`src/rtl/trig_burst_gen_pkg.sv`:
```
// Shared definitions for the trigger burst sequencer: FSM state encoding and
// default widths reused by the host register map.
package trig_burst_gen_pkg;

  localparam int TBG_CNT_W = 16;
  localparam int TBG_NUM_W = 16;

  typedef enum logic [1:0] {
    IDLE  = 2'h0,
    DELAY = 2'h1,
    PULSE = 2'h2,
    GAP   = 2'h3
  } state_e;

endpackage

```
`src/rtl/trig_down_counter.sv`:
```
// Loadable down-counter that parks at zero; tc_o flags the terminal count.
module trig_down_counter #(
  parameter int W = 16
) (
  input  logic         clk_i,
  input  logic         rst_i,
  input  logic         load_i,
  input  logic [W-1:0] load_val_i,
  input  logic         en_i,
  output logic         tc_o
);

  logic [W-1:0] cnt_q, cnt_d;

  always_comb begin
    cnt_d = cnt_q;
    if (load_i) begin
      cnt_d = load_val_i;
    end else if (en_i && (cnt_q != '0)) begin
      cnt_d = cnt_q - W'(1);
    end
  end

  always_ff @(posedge clk_i) begin
    if (rst_i) begin
      cnt_q <= '0;
    end else begin
      cnt_q <= cnt_d;
    end
  end

  assign tc_o = (cnt_q == '0);

endmodule

```
`src/rtl/trig_burst_gen.sv`:
```
// Fast-clock trigger sequencer: after a start, waits a delay and then emits a
// burst of one-cycle trigger pulses at a fixed period. All outputs registered.
module trig_burst_gen
  import trig_burst_gen_pkg::*;
#(
  parameter int CNT_W = TBG_CNT_W,
  parameter int NUM_W = TBG_NUM_W
) (
  input  logic             wClk_i,
  input  logic             wReset_i,
  input  logic             wStart_i,
  input  logic             wAbort_i,
  input  logic [CNT_W-1:0] wDelay_i,
  input  logic [CNT_W-1:0] wPeriod_i,
  input  logic [NUM_W-1:0] wCount_i,
  output logic             wTrig_o,
  output logic             wBusy_o,
  output logic             wDone_o,
  output logic [NUM_W-1:0] wPulseIdx_o
);

  state_e           state_q, state_d;
  logic [CNT_W-1:0] period_q, period_d;
  logic [NUM_W-1:0] count_q, count_d;
  logic [NUM_W-1:0] idx_q, idx_d;
  logic             trig_q, trig_d;
  logic             busy_q, busy_d;
  logic             done_q, done_d;

  logic             tmr_load, tmr_en, tmr_tc;
  logic [CNT_W-1:0] tmr_load_val;

  // One shared timer covers both the start delay and the inter-pulse gap.
  trig_down_counter #(.W(CNT_W)) u_tmr (
    .clk_i      (wClk_i),
    .rst_i      (wReset_i),
    .load_i     (tmr_load),
    .load_val_i (tmr_load_val),
    .en_i       (tmr_en),
    .tc_o       (tmr_tc)
  );

  always_comb begin
    state_d      = state_q;
    period_d     = period_q;
    count_d      = count_q;
    idx_d        = idx_q;
    done_d       = 1'b0;
    tmr_load     = 1'b0;
    tmr_load_val = '0;
    tmr_en       = 1'b0;

    if (wAbort_i) begin
      state_d = IDLE;
    end else begin
      case (state_q)
        IDLE: begin
          if (wStart_i) begin
            period_d = (wPeriod_i == '0) ? CNT_W'(1) : wPeriod_i;
            count_d  = wCount_i;
            idx_d    = '0;
            if (wCount_i == '0) begin
              done_d = 1'b1;
            end else if (wDelay_i == '0) begin
              // Zero delay puts the first pulse directly in cycle 1.
              state_d = PULSE;
              idx_d   = NUM_W'(1);
            end else begin
              state_d      = DELAY;
              tmr_load     = 1'b1;
              tmr_load_val = wDelay_i - CNT_W'(1);
            end
          end
        end
        DELAY, GAP: begin
          if (tmr_tc) begin
            state_d = PULSE;
            idx_d   = idx_q + NUM_W'(1);
          end else begin
            tmr_en = 1'b1;
          end
        end
        PULSE: begin
          if (idx_q == count_q) begin
            state_d = IDLE;
            done_d  = 1'b1;
          end else if (period_q == CNT_W'(1)) begin
            idx_d = idx_q + NUM_W'(1);
          end else begin
            // Gap spans period-1 cycles, so the timer counts period-2 down to 0.
            state_d      = GAP;
            tmr_load     = 1'b1;
            tmr_load_val = period_q - CNT_W'(2);
          end
        end
        default: state_d = IDLE;
      endcase
    end

    trig_d = (state_d == PULSE);
    busy_d = (state_d != IDLE);
  end

  always_ff @(posedge wClk_i) begin
    if (wReset_i) begin
      state_q  <= IDLE;
      period_q <= '0;
      count_q  <= '0;
      idx_q    <= '0;
      trig_q   <= 1'b0;
      busy_q   <= 1'b0;
      done_q   <= 1'b0;
    end else begin
      state_q  <= state_d;
      period_q <= period_d;
      count_q  <= count_d;
      idx_q    <= idx_d;
      trig_q   <= trig_d;
      busy_q   <= busy_d;
      done_q   <= done_d;
    end
  end

  assign wTrig_o     = trig_q;
  assign wBusy_o     = busy_q;
  assign wDone_o     = done_q;
  assign wPulseIdx_o = idx_q;

endmodule
```
`config.mk`:
```
export PLATFORM = asap7
export DESIGN_NAME = trig_burst_gen
export DESIGN_NICKNAME = d
export VERILOG_FILES = /design/src/rtl/trig_burst_gen_pkg.sv /design/src/rtl/trig_down_counter.sv /design/src/rtl/trig_burst_gen.sv
export SDC_FILE = /design/constraint.sdc
export NUM_CORES = 1
export LEC_CHECK = 0
export BUFFER_PORTS_ARGS = -buffer_cell BUFx3_ASAP7_75t_R
export CORE_AREA = 1 1 9.7 13.3
export CORNER = TC
export CTS_BUF_LIST = BUFx4_ASAP7_75t_R BUFx8_ASAP7_75t_R
export DETAILED_ROUTE_END_ITERATION = 10
export DIE_AREA = 0 0 10.7 14.3
export PLACE_DENSITY = 0.82
export SLEW_MARGIN = 20
export SYNTH_ARGS = -nofsm -noshare
export SYNTH_HDL_FRONTEND = slang
export SYNTH_SLANG_ARGS = --single-unit
export TNS_END_PERCENT = 10
```
`constraint.sdc`:
```
# times in ps, capacitances in fF
create_clock -name wClk_i -period 402 [get_ports wClk_i]
set_input_delay 20.1 -clock wClk_i [delete_from_list [all_inputs] [get_ports wClk_i]]
set_output_delay 20.1 -clock wClk_i [all_outputs]
set_load 2 [all_outputs]
```
## Yosys cells after proc, flatten, opt, wreduce, memory -nomap -nowiden

Index checks and enable logic that the tools add are counted.

| storage, ports and cells | value |
|---|---|
| register bits | 69 |
| word-level logic and storage cells | 75 |

| cells by class | value |
|---|---|
| $add $sub $neg | 4 |
| equality and inequality tests | 10 |
| muxes and demuxes | 39 |
| bitwise operators | 1 |
| reductions and logical operators | 13 |

Operators by type and width:

| cell | count |
|---|---|
| 16-bit two-way mux | 13 |
| 16-bit zero test | 4 |
| 16-bit case mux with 3 select lines | 1 |
| 16-bit case mux with 2 select lines | 1 |
| 16-bit by 1-bit subtractor with 16-bit output, second input constant | 2 |
| 16-bit by 1-bit adder with 16-bit output, second input constant | 1 |
| 16-bit by 1-bit == test with 1-bit output, second input constant | 1 |
| 16-bit == test | 1 |
| 16-bit nonzero test | 1 |
| 16-bit by 2-bit subtractor with 16-bit output, second input constant | 1 |
| 1-bit two-way mux | 14 |
| 2-bit two-way mux | 7 |
| 2-bit != test, second input constant | 4 |
| 2-bit == test, second input constant | 3 |
| 2-bit case mux with 3 select lines | 1 |
| 5-bit AND reduction | 1 |
| 1-bit case mux with 2 select lines | 2 |
| 2-bit nonzero test | 2 |
| 2-bit OR reduction | 2 |
| 3-bit AND reduction | 1 |
| 2-bit by 1-bit == test with 1-bit output, second input constant | 1 |
| 2-bit zero test | 1 |
| 1-bit logical AND | 1 |
| 1-bit inverter | 1 |

## Longest topological paths before layout

Gate-level depths: netlist of the first run.

| logic depth | value |
|---|---|
| depth after elaboration | 7 |
| gate-level depth with buffers | 10 |

## Modules after synthesis

Synthesis of the first run repeated with hierarchy kept, for this count alone.

| unflattened totals | value |
|---|---|
| cell total of the unflattened synthesis | 556 |
| area, all modules | 69.488 sq um |

Modules (own cells, without submodules):

| module | instances | cells an instance | area an instance (sq um) | seq. area each (sq um) |
|---|---|---|---|---|
| trig_burst_gen | 1 | 414 | 52.240 | 15.455 |
| trig_down_counter | 1 | 142 | 17.248 | 4.666 |

## Worst setup path after synthesis of the first run

No wires, ideal clock.

| path | value |
|---|---|
| path kind | reg2reg |
| start point | register u_tmr.cnt_q[3] |
| end point | register idx_q[10] (netlist: wPulseIdx_o[10]) |
| library setup time | 20.1 ps |
| arrival | 363.1 ps |
| required time | 381.9 ps |
| path slack | 18.7 ps |
| stages on the path, launching flop included | 10 |
| buffers on the path | 2 |
| cell sequence | DFFHQNx1 > AND5x1 > AND5x1 > AOI21x1 > OR2x2 > BUFx3 > OR5x1 > BUFx2 > OAI21x1 > OA211x2 |

| on the way | value |
|---|---|
| longest elaborated chain between the ends | 3 |

Ends and longest elaborated chain:

| what | line | RTL |
|---|---|---|
| start: declaration | trig_down_counter.sv:13 | `logic [W-1:0] cnt_q, cnt_d;` |
| start signal: assignment | trig_down_counter.sv:28 | `cnt_q <= cnt_d;` |
| 16-bit zero test | trig_down_counter.sv:32 | `assign tc_o = (cnt_q == '0);` |
| 2-bit != test (no line) | -- |  |
| 5-bit AND reduction (no line) | -- |  |
| end signal: assignment | trig_burst_gen.sv:117 | `idx_q <= idx_d;` |
| end: declaration | trig_burst_gen.sv:25 | `logic [NUM_W-1:0] idx_q, idx_d;` |

No other way between the ends.
A chain may end at the register's enable or synchronous reset.

## Final worst setup path of the first run

| path | value |
|---|---|
| start point | register u_tmr.cnt_q[3] |
| end point | register idx_q[9] (netlist: wPulseIdx_o[9]) |

The elaborated chain is that of the path after synthesis.

==> metrics.md, run 1 <==
| Metric | Value |
|---|---|
| Synth Net Count | `509` |
| Register clock-pin slew on the reported worst setup and hold paths | `23 ps` |
| Hold path endpoint | `count_q[1]` |
| CP Capture Type | `flip-flop` |
| Post-CTS Resized | `0` |
| Highest net fanout along the worst path | `8` |
| Final Non-Filler Cells | `661` |
| Starting density of the core | `57.3%` |
| Clk sinks | `69` |
| CP startpoint | `u_tmr.cnt_q[3]` |
| Die X | `10.7 um` |
| Reg-to-Reg Start | `u_tmr.cnt_q[3]` |
| Cells after synthesis | `457` |
| Flop-to-flop setup slack | `26 ps` |
| CTS tree | `built` |
| # diodes | `0` |
| Max-Cap Viols | `0` |
| Worst Hold Depth | `3` |
| Cell Pwr Density | `6750 mW/mm2` |
| Area share of the leading cell type in the synthesized netlist | `33.5%` |
| Largest net degree at the start of global routing | `51` |
| Via count | `4717` |
| Post-synth top cells | `DFFHQNx1 (69), NAND2x1 (46), OA211x2 (45)` |
| Wire per inst | `1.94 um` |
| Mapped Area | `60.1 um2` |
| CP arrival | `428 ps` |
| DR DRC count | `0` |
| Ranking of synthesized cells by area | `DFFHQNx1 (33%), XNOR2x2 (11%), OA211x2 (8.7%)` |
| XOR/XNOR Fraction of Synth Area | `11.7%` |
| Max Clock Skew | `4.90 ps` |
| Final setup viols | `0` |
| Warnings from Yosys | `1` |
| Flops & latches, synth | `69` |
| Drt first pass iters | `5` |
| Worst-path cell with the longest stage delay | `DFFHQNx1` |
| Vias per inst | `7.14` |
| GRT Overall Usage | `10.3%` |
| Placed Instance Area | `68.0 um2` |
| R2R depth | `7` |
| M4 routed WL | `111 um` |
| RSZ-0062 raised after global routing | `no` |
| Startpoint Class | `flip-flop` |
| Final wirelength | `1280 um` |
| Hold_sp | `wCount_i[1]` |
| Maximum achievable frequency | `2660 MHz` |
| Status | `completed` |
| Adder-cell area share of the yosys netlist | `0%` |
| Final ANT Viol Nets | `0` |
| First-pass GRT wire length | `2040 um` |
| Worst-Skew Late Latency | `63 ps` |
| Largest family of logic cells by synthesized area | `compound AO/OA/AOI/OAI gates` |
| Clock Path Buffers | `2` |
| PortBufs | `70` |
| Cell mode on critical path | `AND5x1` |
| Worst vdd ir | `2.12 mV` |
| Synth unique cells | `30` |
| Crit path kind | `flip-flop to flip-flop` |
| Async SR Flop Fraction | `0%` |
| Final TNS setup | `0 ps` |
| Non-Filler Cell Area, Final | `72.6 um2` |
| Reg2reg end | `wPulseIdx_o[9]` |
| Boundary Pins | `71` |
| Final #Nets | `618` |
| Most frequent cell after synthesis | `DFFHQNx1` |
| H-tree depth | `3` |
| Leakage | `64.7 nW` |
| DP Cell Count | `604` |
| Worst Hold Class | `input pin to flip-flop` |
| Share of post-route cells with drive strength above 1 | `46.6%` |
| Num CTS Buffers | `9` |
| Worst rel slew slack | `72.9%` |
| Ys flop type | `DFFHQNx1` |
| Final min period | `376 ps` |
| Slowest Stage Delay on Critical Path | `66 ps` |
| Area grow syn2layout | `20.8%` |
| Die area | `153 um2` |
| DRT M2 WL | `431 um` |
| Final Power | `0.000490 W` |
| Slew @ Worst Pin | `86.7 ps` |
| Post-DP HPWL | `963 um` |
| Chip height | `14.3 um` |
| Vias in the first global route | `4562` |
| Remaining global-route overflow | `0` |
| Leading area contributor after synthesis | `DFFHQNx1` |
| Period utilization | `93.4%` |
| Critical-path cell list | `AND5x1 -> AND5x1 -> AOI21x1 -> OR2x2 -> OR4x1 -> XNOR2x2 -> AND2x2` |
| Mean Syn Cell Area | `0.132 um2` |
| Compound-Gate Fraction of Synth Area | `24.5%` |
| GP Congestion | `0.569` |
| Initial drt markers | `93` |
| Fillers | `533` |
| Slew Viols, Final | `0` |
| Final Hold Fails | `0` |
| Clock Tree Root | `BUFx4` |
| WP data required | `454 ps` |
| Worst hold slack | `3.24 ps` |
| M3 wire len | `685 um` |
| Simple-Gate Fraction of Synth Area | `24.4%` |
| CORE AREA | `105 um2` |
| Sequential fraction of the synthesis area | `33.5%` |
| Row cnt | `45` |
[kinds of logic (layout without fill, tap and decap cells)]
family / count (synthesis) / count (layout)
buffers and inverters: 60 / 174
DFF: 69 / 69
and+or+nand+nor: 156 / 156
xor gates and xnor gates: 44 / 44
AOI/OAI and AO/OA: 128 / 128
[metal layers]
metal	share of wire [%]	GRT usage, %	vias to the layer above
M1	-	-	1874
M2	34	21.0	2515
M3	53	21.6	271
M4	8.6	3.40	57
M5	4.4	3.64	0
M6	0	0	0
M7	0	0	-
[state kept, by name, summed over array words and instances, names as in the netlist]
register and cells:
wBusy_o 1, period_q 16, state_q 2, wDone_o 1, count_q 16, u_tmr.cnt_q 16, wPulseIdx_o 16, wTrig_o 1
[worst max-delay path: cells and delay by family (launching register included)]
| kind | cells | cell delay, ps |
|---|---|---|
| DFF | 1 | 66 |
| AOI/OAI and AO/OA | 1 | 19 |
| xor gates and xnor gates | 1 | 39 |
| and+or+nand+nor | 5 | 237 |
[cells in the final DEF, fill, tap and decap left out, drive strengths merged, types with 8 or more instances in the layout]
cell type  instances
AND5               8
AO21              22
XNOR2             40
AND3              20
AND2              11
OA21              11
OR2               13
AOI21             14
OR5               10
AO32               9
NOR2              10
INV               38
DFFHQN            69
AND4              11
OR3               14
OAI21             13
NAND2             47
OA211             45
OR4               10
BUF              136
[report_power, final]
group | leakage (nW) | switching, W | internal, W
combinational | 47.5 | 0.0000576 | 0.0000701
clock | 1.83 | 0.0000719 | 0.0000605
sequential | 15.4 | 0.0000121 | 0.000217
total | 64.7 | 0.000142 | 0.000348
[worst max path at each step]
stage / endpoint / depth (start not counted)
after floorplan: wPulseIdx_o[10] / 9
after global placement: u_tmr.cnt_q[2] / 8
after detailed placement: u_tmr.cnt_q[2] / 8
after CTS: wPulseIdx_o[9] / 7
after global routing: wPulseIdx_o[9] / 7
final: wPulseIdx_o[9] / 7
[cell type report]
| type | count | area (um2) | area share [%] |
|---|---|---|---|
| Sequential cell | 69 | 20.1 | 27.7 |
| Inverter | 34 | 1.49 | 2.05 |
| Tap cell | 90 | 2.62 | 3.62 |
| Clock buffer | 12 | 1.30 | 1.79 |
| Clock inverter | 4 | 0.277 | 0.382 |
| Timing Repair Buffer | 124 | 10.3 | 14.2 |
| Multi-Input combinational cell | 328 | 36.5 | 50.3 |
[stage by stage]
step / worst slack, ps / utilization (%)
4_1_cts: 28.6 / 68.9
2_1_floorplan: 18.7 / -
3_5_place_dp: 18.5 / 64.8
5_1_grt: 19.6 / 69.2
3_3_place_gp: 24.8 / 64.8
6_report: 26.4 / 69.2
[timing repair]
action                                  in CTS  in global routing
setup buffers                                0                  0
hold buffers                                37                  4
endpoints found under the setup margin       0                  0
hold endpoints to repair                    39                  4
Power figures use the tool's default switching activity.
==> run 2, diff against run 1 <==
--- a/config.mk
+++ b/config.mk
@@ -12,6 +12,7 @@
 export DETAILED_ROUTE_END_ITERATION = 10
 export DIE_AREA = 0 0 10.7 14.3
 export PLACE_DENSITY = 0.82
+export REMOVE_ABC_BUFFERS = 1
 export SLEW_MARGIN = 20
 export SYNTH_ARGS = -nofsm -noshare
 export SYNTH_HDL_FRONTEND = slang
==> run 2 against run 1 <==
Compared with the run above:
- critical path depth unchanged
- die area did not move
- hold slack gained 1.1 ps
- sequential power is essentially flat
- clock-buffer cell count stayed put
- first-iteration DRC count increased by 25%
- maximum frequency rose by 1.8%
- clock power down 4%
- final area fell by 0.80%
- non-clock buffer count shrank 6
- combinational power is essentially flat
- critical path type unchanged
- largest cell class unchanged
- highest routed layer unchanged
==> metrics.md, run 2 (synthesized netlist as in run 1, its figures left out) <==
| Metric | Value |
|---|---|
| Status | `completed` |
| Post-CTS Resized | `0` |
| Period utilization | `91.7%` |
| GP Congestion | `0.546` |
| Final min period | `369 ps` |
| Largest net degree at the start of global routing | `55` |
| Drt first pass iters | `5` |
| Die area | `153 um2` |
| Clock Path Buffers | `2` |
| Non-Filler Cell Area, Final | `72.0 um2` |
| Vias in the first global route | `4443` |
| Final wirelength | `1270 um` |
| Wire per inst | `1.94 um` |
| Final setup viols | `0` |
| Worst Slack Setup Final | `33.2 ps` |
| CP arrival | `421 ps` |
| Final #Nets | `612` |
| # diodes | `0` |
| H-tree depth | `3` |
| Placed Instance Area | `68.0 um2` |
| Slew @ Worst Pin | `172 ps` |
| Share of post-route cells with drive strength above 1 | `45.8%` |
| Initial drt markers | `116` |
| Worst Hold Class | `input pin to flip-flop` |
| Worst hold slack | `4.33 ps` |
| Via count | `4728` |
| Boundary Pins | `71` |
| Worst vdd ir | `1.65 mV` |
| Leakage | `64.1 nW` |
| RSZ-0062 raised after global routing | `no` |
| Pre-CTS WS | `32.9 ps` |
| GRT Overall Usage | `10.3%` |
| CORE AREA | `105 um2` |
| Post-DP HPWL | `961 um` |
| WP data required | `454 ps` |
| Most frequent cells in the layout | `BUFx3 (82), DFFHQNx1 (69), NAND2x1 (46), OA211x2 (45), XNOR2x2 (40)` |
| Cell Pwr Density | `6710 mW/mm2` |
| Final ANT Viol Nets | `0` |
| Highest net fanout along the worst path | `8` |
| PortBufs | `70` |
| Max Clock Skew | `4.35 ps` |
| CP Capture Type | `flip-flop` |
| First-pass GRT wire length | `2030 um` |
| Max-Cap Viols | `0` |
| Worst-Skew Late Latency | `63 ps` |
| Worst rel slew slack | `46.2%` |
| Commonest non-fill, non-tap cell in the layout | `BUFx3` |
| Remaining global-route overflow | `0` |
| Maximum achievable frequency | `2710 MHz` |
| Register clock-pin slew on the reported worst setup and hold paths | `22 ps` |
| Final Hold Fails | `0` |
| Area grow syn2layout | `19.8%` |
| Slew Viols, Final | `0` |
| Final TNS setup | `0 ps` |
| Clk sinks | `69` |
| Chip height | `14.3 um` |
| Starting density of the core | `57.3%` |
| Row cnt | `45` |
| Num CTS Buffers | `9` |
| Final core utilization | `68.6%` |
| Fillers | `531` |
| CTS tree | `built` |
| Flop-to-flop setup slack | `33 ps` |
| Clock Tree Root | `BUFx4` |
| Die X | `10.7 um` |
| DR DRC count | `0` |
| Vias per inst | `7.24` |
| Crit path kind | `flip-flop to flip-flop` |
| Startpoint Class | `flip-flop` |
## run 2: changes by cell type in the layout (fill, tap and decap cells not counted), sizes merged
| cell | change |
|---|---|
| INV | -2 |
| BUF | -6 |
## run 2: worst max-delay path, stage by stage, from the launching register on
cell,delay (ps)
DFFHQNx1,66
AND5x1,58
AND5x1,52
AOI21x1,18
OR2x2,39
OR4x1,64
XNOR2x2,39
AND2x2,19
## run 2: cell type report
class	instances	area, um2	share of cell area (%)
inverter	34	1.49	2.07
clock buffer	12	1.30	1.80
sequential	69	20.1	27.9
tap	90	2.62	3.64
timing repair buffer	118	9.87	13.7
clock inverter	2	0.131	0.182
multi-input combinational	328	36.5	50.7
## run 2: stage by stage
step	std cells	total power, W
final	653	0.000483
after global routing	653	0.000495
after CTS	653	0.000482
after detailed placement	604	0.000357
after global placement	604	0.000356
after floorplan	431	0.000327
## run 2: routing by layer
metal / vias up / wire (um) / track usage (%) / share of wire (%)
M1: 1860 / - / - / -
M2: 2501 / 419 / 20.8 / 33
M3: 298 / 658 / 21.5 / 52
M4: 69 / 116 / 2.97 / 9.2
M5: 0 / 70 / 4.41 / 5.5
M6: 0 / 0 / 0 / 0
M7: - / 0 / 0 / 0
## run 2: power by group
part           leakage (nW)  switching (W)  total (W)  internal [W]
logic                  47.1      0.0000571   0.000126     0.0000692
registers              15.4      0.0000123   0.000230      0.000218
clock network          1.68      0.0000682   0.000127     0.0000588
## run 2: repair_timing
action                                 in CTS  in global routing
setup buffers                               0                  0
endpoints found under the hold margin      39                  0
hold buffers                               35                  0
## run 2: path summary, 6_finish.rpt
| kind | from | end | cells after the start |
|---|---|---|---|
| worst max-delay path | u_tmr.cnt_q[3] | wPulseIdx_o[9] | 7 |
| worst min-delay path | wStart_i | state_q[1] | 3 |
| worst max register to register | u_tmr.cnt_q[3] | wPulseIdx_o[9] | 7 |
| worst min register to register | u_tmr.cnt_q[7] | u_tmr.cnt_q[7] | 2 |
==> run 3, diff against run 2 <==
--- a/config.mk
+++ b/config.mk
@@ -5,13 +5,13 @@
 export SDC_FILE = /design/constraint.sdc
 export NUM_CORES = 1
 export LEC_CHECK = 0
-export BUFFER_PORTS_ARGS = -buffer_cell BUFx3_ASAP7_75t_R
-export CORE_AREA = 1 1 9.7 13.3
+export CORE_AREA = 1 1 9.6 13.2
 export CORNER = TC
 export CTS_BUF_LIST = BUFx4_ASAP7_75t_R BUFx8_ASAP7_75t_R
 export DETAILED_ROUTE_END_ITERATION = 10
-export DIE_AREA = 0 0 10.7 14.3
-export PLACE_DENSITY = 0.82
+export DIE_AREA = 0 0 10.6 14.2
+export DONT_BUFFER_PORTS = 1
+export PLACE_DENSITY = 0.77
 export REMOVE_ABC_BUFFERS = 1
 export SLEW_MARGIN = 20
 export SYNTH_ARGS = -nofsm -noshare
==> run 3 against run 2 <==
Compared with the run above:
- sequential cell count unchanged
- hold slack worse by 1.4 ps
- maximum frequency decreased by 4.4%
- final area down 2.8%
- register-to-register slack lost 17 ps
- power decreased by 0.93%
- critical path depth up 2
- cell count is 2.1% lower
- sequential share of layout area up 0.81 points
- die area shrank 1.6%
==> metrics.md, run 3 (synthesized netlist as in run 1, its figures left out) <==
| Metric | Value |
|---|---|
| M4 routed WL | `130 um` |
| Reg-to-Reg Start | `wPulseIdx_o[1]` |
| Final Hold Fails | `0` |
| Crit path kind | `flip-flop to flip-flop` |
| Initial drt markers | `116` |
| CORE AREA | `101 um2` |
| Period utilization | `95.9%` |
| Clock Path Buffers | `2` |
| Fillers | `493` |
| Starting density of the core | `59.3%` |
| Die X | `10.6 um` |
| Reg2reg end | `u_tmr.cnt_q[9]` |
| Most frequent cells in the layout | `BUFx2 (90), DFFHQNx1 (69), NAND2x1 (46), OA211x2 (45), XNOR2x2 (40)` |
| Num CTS Buffers | `9` |
| Worst vdd ir | `1.86 mV` |
| # diodes | `0` |
| Setup Buffers After CTS | `0` |
| Final ANT Viol Nets | `0` |
| Clk sinks | `69` |
| Routing usage on M2 | `20.9%` |
| Slew Viols, Final | `0` |
| First-pass GRT wire length | `2050 um` |
| Maximum achievable frequency | `2590 MHz` |
| RSZ-0062 raised after global routing | `no` |
| Remaining global-route overflow | `0` |
| Flop-to-flop setup slack | `16 ps` |
| CP arrival | `446 ps` |
| CP Capture Type | `flip-flop` |
| DR DRC count | `0` |
| PortBufs | `0` |
| Worst-Skew Late Latency | `65 ps` |
| Worst Hold Class | `input pin to flip-flop` |
| Max-Cap Viols | `0` |
| Critical-path cell list | `XNOR2x2 -> AND4x1 -> AND5x1 -> AO21x1 -> AO21x1 -> BUFx3 -> AO21x1 -> AOI21x1 -> BUFx2` |
| Final Non-Filler Cells | `639` |
| GRT Overall Usage | `10.8%` |
| DP Cell Count | `533` |
| Highest net fanout along the worst path | `10` |
| DRT M2 WL | `434 um` |
| Worst rel slew slack | `53.0%` |
| WP data required | `463 ps` |
| Drt first pass iters | `4` |
| Most Used Layer, Global Route | `M3` |
| Max Clock Skew | `4.66 ps` |
| Final setup viols | `0` |
| Die area | `151 um2` |
| Via count | `4694` |
| Commonest non-fill, non-tap cell in the layout | `BUFx2` |
| Share of post-route cells with drive strength above 1 | `44.6%` |
| GP Congestion | `0.589` |
| Chip height | `14.2 um` |
| Hold_sp | `wCount_i[3]` |
| Startpoint Class | `flip-flop` |
| H-tree depth | `3` |
| CTS tree | `built` |
| R2R depth | `9` |
| Clock Tree Root | `BUFx4` |
| Cell Pwr Density | `6840 mW/mm2` |
| M4 Use GR | `3.71%` |
| Worst Slack Setup Final | `16.3 ps` |
| Row cnt | `44` |
| Hold path endpoint | `count_q[3]` |
| M3 wire len | `678 um` |
| Boundary Pins | `71` |
| Vias in the first global route | `4480` |
| Worst-path cell with the longest stage delay | `DFFHQNx1` |
| Slowest Stage Delay on Critical Path | `65 ps` |
| Largest net degree at the start of global routing | `49` |
| M3 usage | `23.4%` |
| Post-cts hold buffer count | `80` |
| Post-DP HPWL | `929 um` |
| Pre-CTS WS | `26.8 ps` |
| Final wirelength | `1320 um` |
| Cell mode on critical path | `AO21x1` |
| Final min period | `386 ps` |
| Worst Hold Depth | `3` |
| Slew @ Worst Pin | `151 ps` |
| Status | `completed` |
| Final #Nets | `598` |
| Wire per inst | `2.06 um` |
| Vias per inst | `7.35` |
| Area grow syn2layout | `16.4%` |
| Worst hold slack | `2.96 ps` |
| Leakage | `60.4 nW` |
| Register clock-pin slew on the reported worst setup and hold paths | `25 ps` |
| Post-CTS Resized | `0` |
-- run 3: cell types whose count changed in the layout (fill, tap and decap cells not counted) --
cell | previous run | this run
INVx3 | 1 | 2
BUFx2 | 35 | 90
INVx5 | 0 | 2
INVx2 | 1 | 2
BUFx4 | 11 | 10
BUFx8 | 1 | 0
BUFx3 | 82 | 13
-- run 3: critical path, delay by kind of cell, from the launching register on --
kind	cells	cell delay, ps
DFF	1	65
AOI/OAI and AO/OA	4	127
and+or+nand+nor	2	89
xor gates and xnor gates	1	38
buffers and inverters	2	60
-- run 3: how the worst max path moves through the flow --
stage | startpoint | to | slack (ps) | depth (start not counted)
after global placement | u_tmr.cnt_q[1] | wPulseIdx_o[9] | 32 | 7
after CTS | u_tmr.cnt_q[1] | u_tmr.cnt_q[7] | 21 | 8
after global routing | wPulseIdx_o[2] | u_tmr.cnt_q[9] | 5 | 9
after detailed placement | u_tmr.cnt_q[1] | wPulseIdx_o[9] | 27 | 7
after floorplan | state_q[0] | wPulseIdx_o[13] | -44 | 4
final | wPulseIdx_o[1] | u_tmr.cnt_q[9] | 16 | 9
-- run 3: final cells by class --
| class | count | area (um2) | area share (%) |
|---|---|---|---|
| clock buffer | 10 | 1.02 | 1.46 |
| multi-input combinational | 328 | 36.5 | 52.1 |
| timing repair buffer | 104 | 7.84 | 11.2 |
| tap | 88 | 2.57 | 3.67 |
| inverter | 34 | 1.49 | 2.13 |
| sequential | 69 | 20.1 | 28.8 |
| clock inverter | 6 | 0.467 | 0.667 |
-- run 3: per-stage QoR --
step           TNS (ps)  utilization, %  cell area [um2]  total power (W)
2_1_floorplan      -910               -             58.1         0.000327
5_1_grt               0            69.0             70.0         0.000491
4_1_cts               0            68.3             69.3         0.000476
6_report              0            69.0             70.0         0.000479
3_5_place_dp          0            61.1             61.9         0.000340
3_3_place_gp          0            61.1             61.9         0.000339
-- run 3: power by group --
group / internal [W] / total, W / switching [W]
combinational: 0.0000674 / 0.000121 / 0.0000541
sequential: 0.000217 / 0.000229 / 0.0000122
clock: 0.0000509 / 0.000128 / 0.0000769
-- run 3: layer usage --
metal  share of wire, %  vias up
M5                  5.8        0
M4                  9.9       71
M2                   33     2494
M1                    -     1834
M7                    0        -
M6                    0        0
M3                   51      295
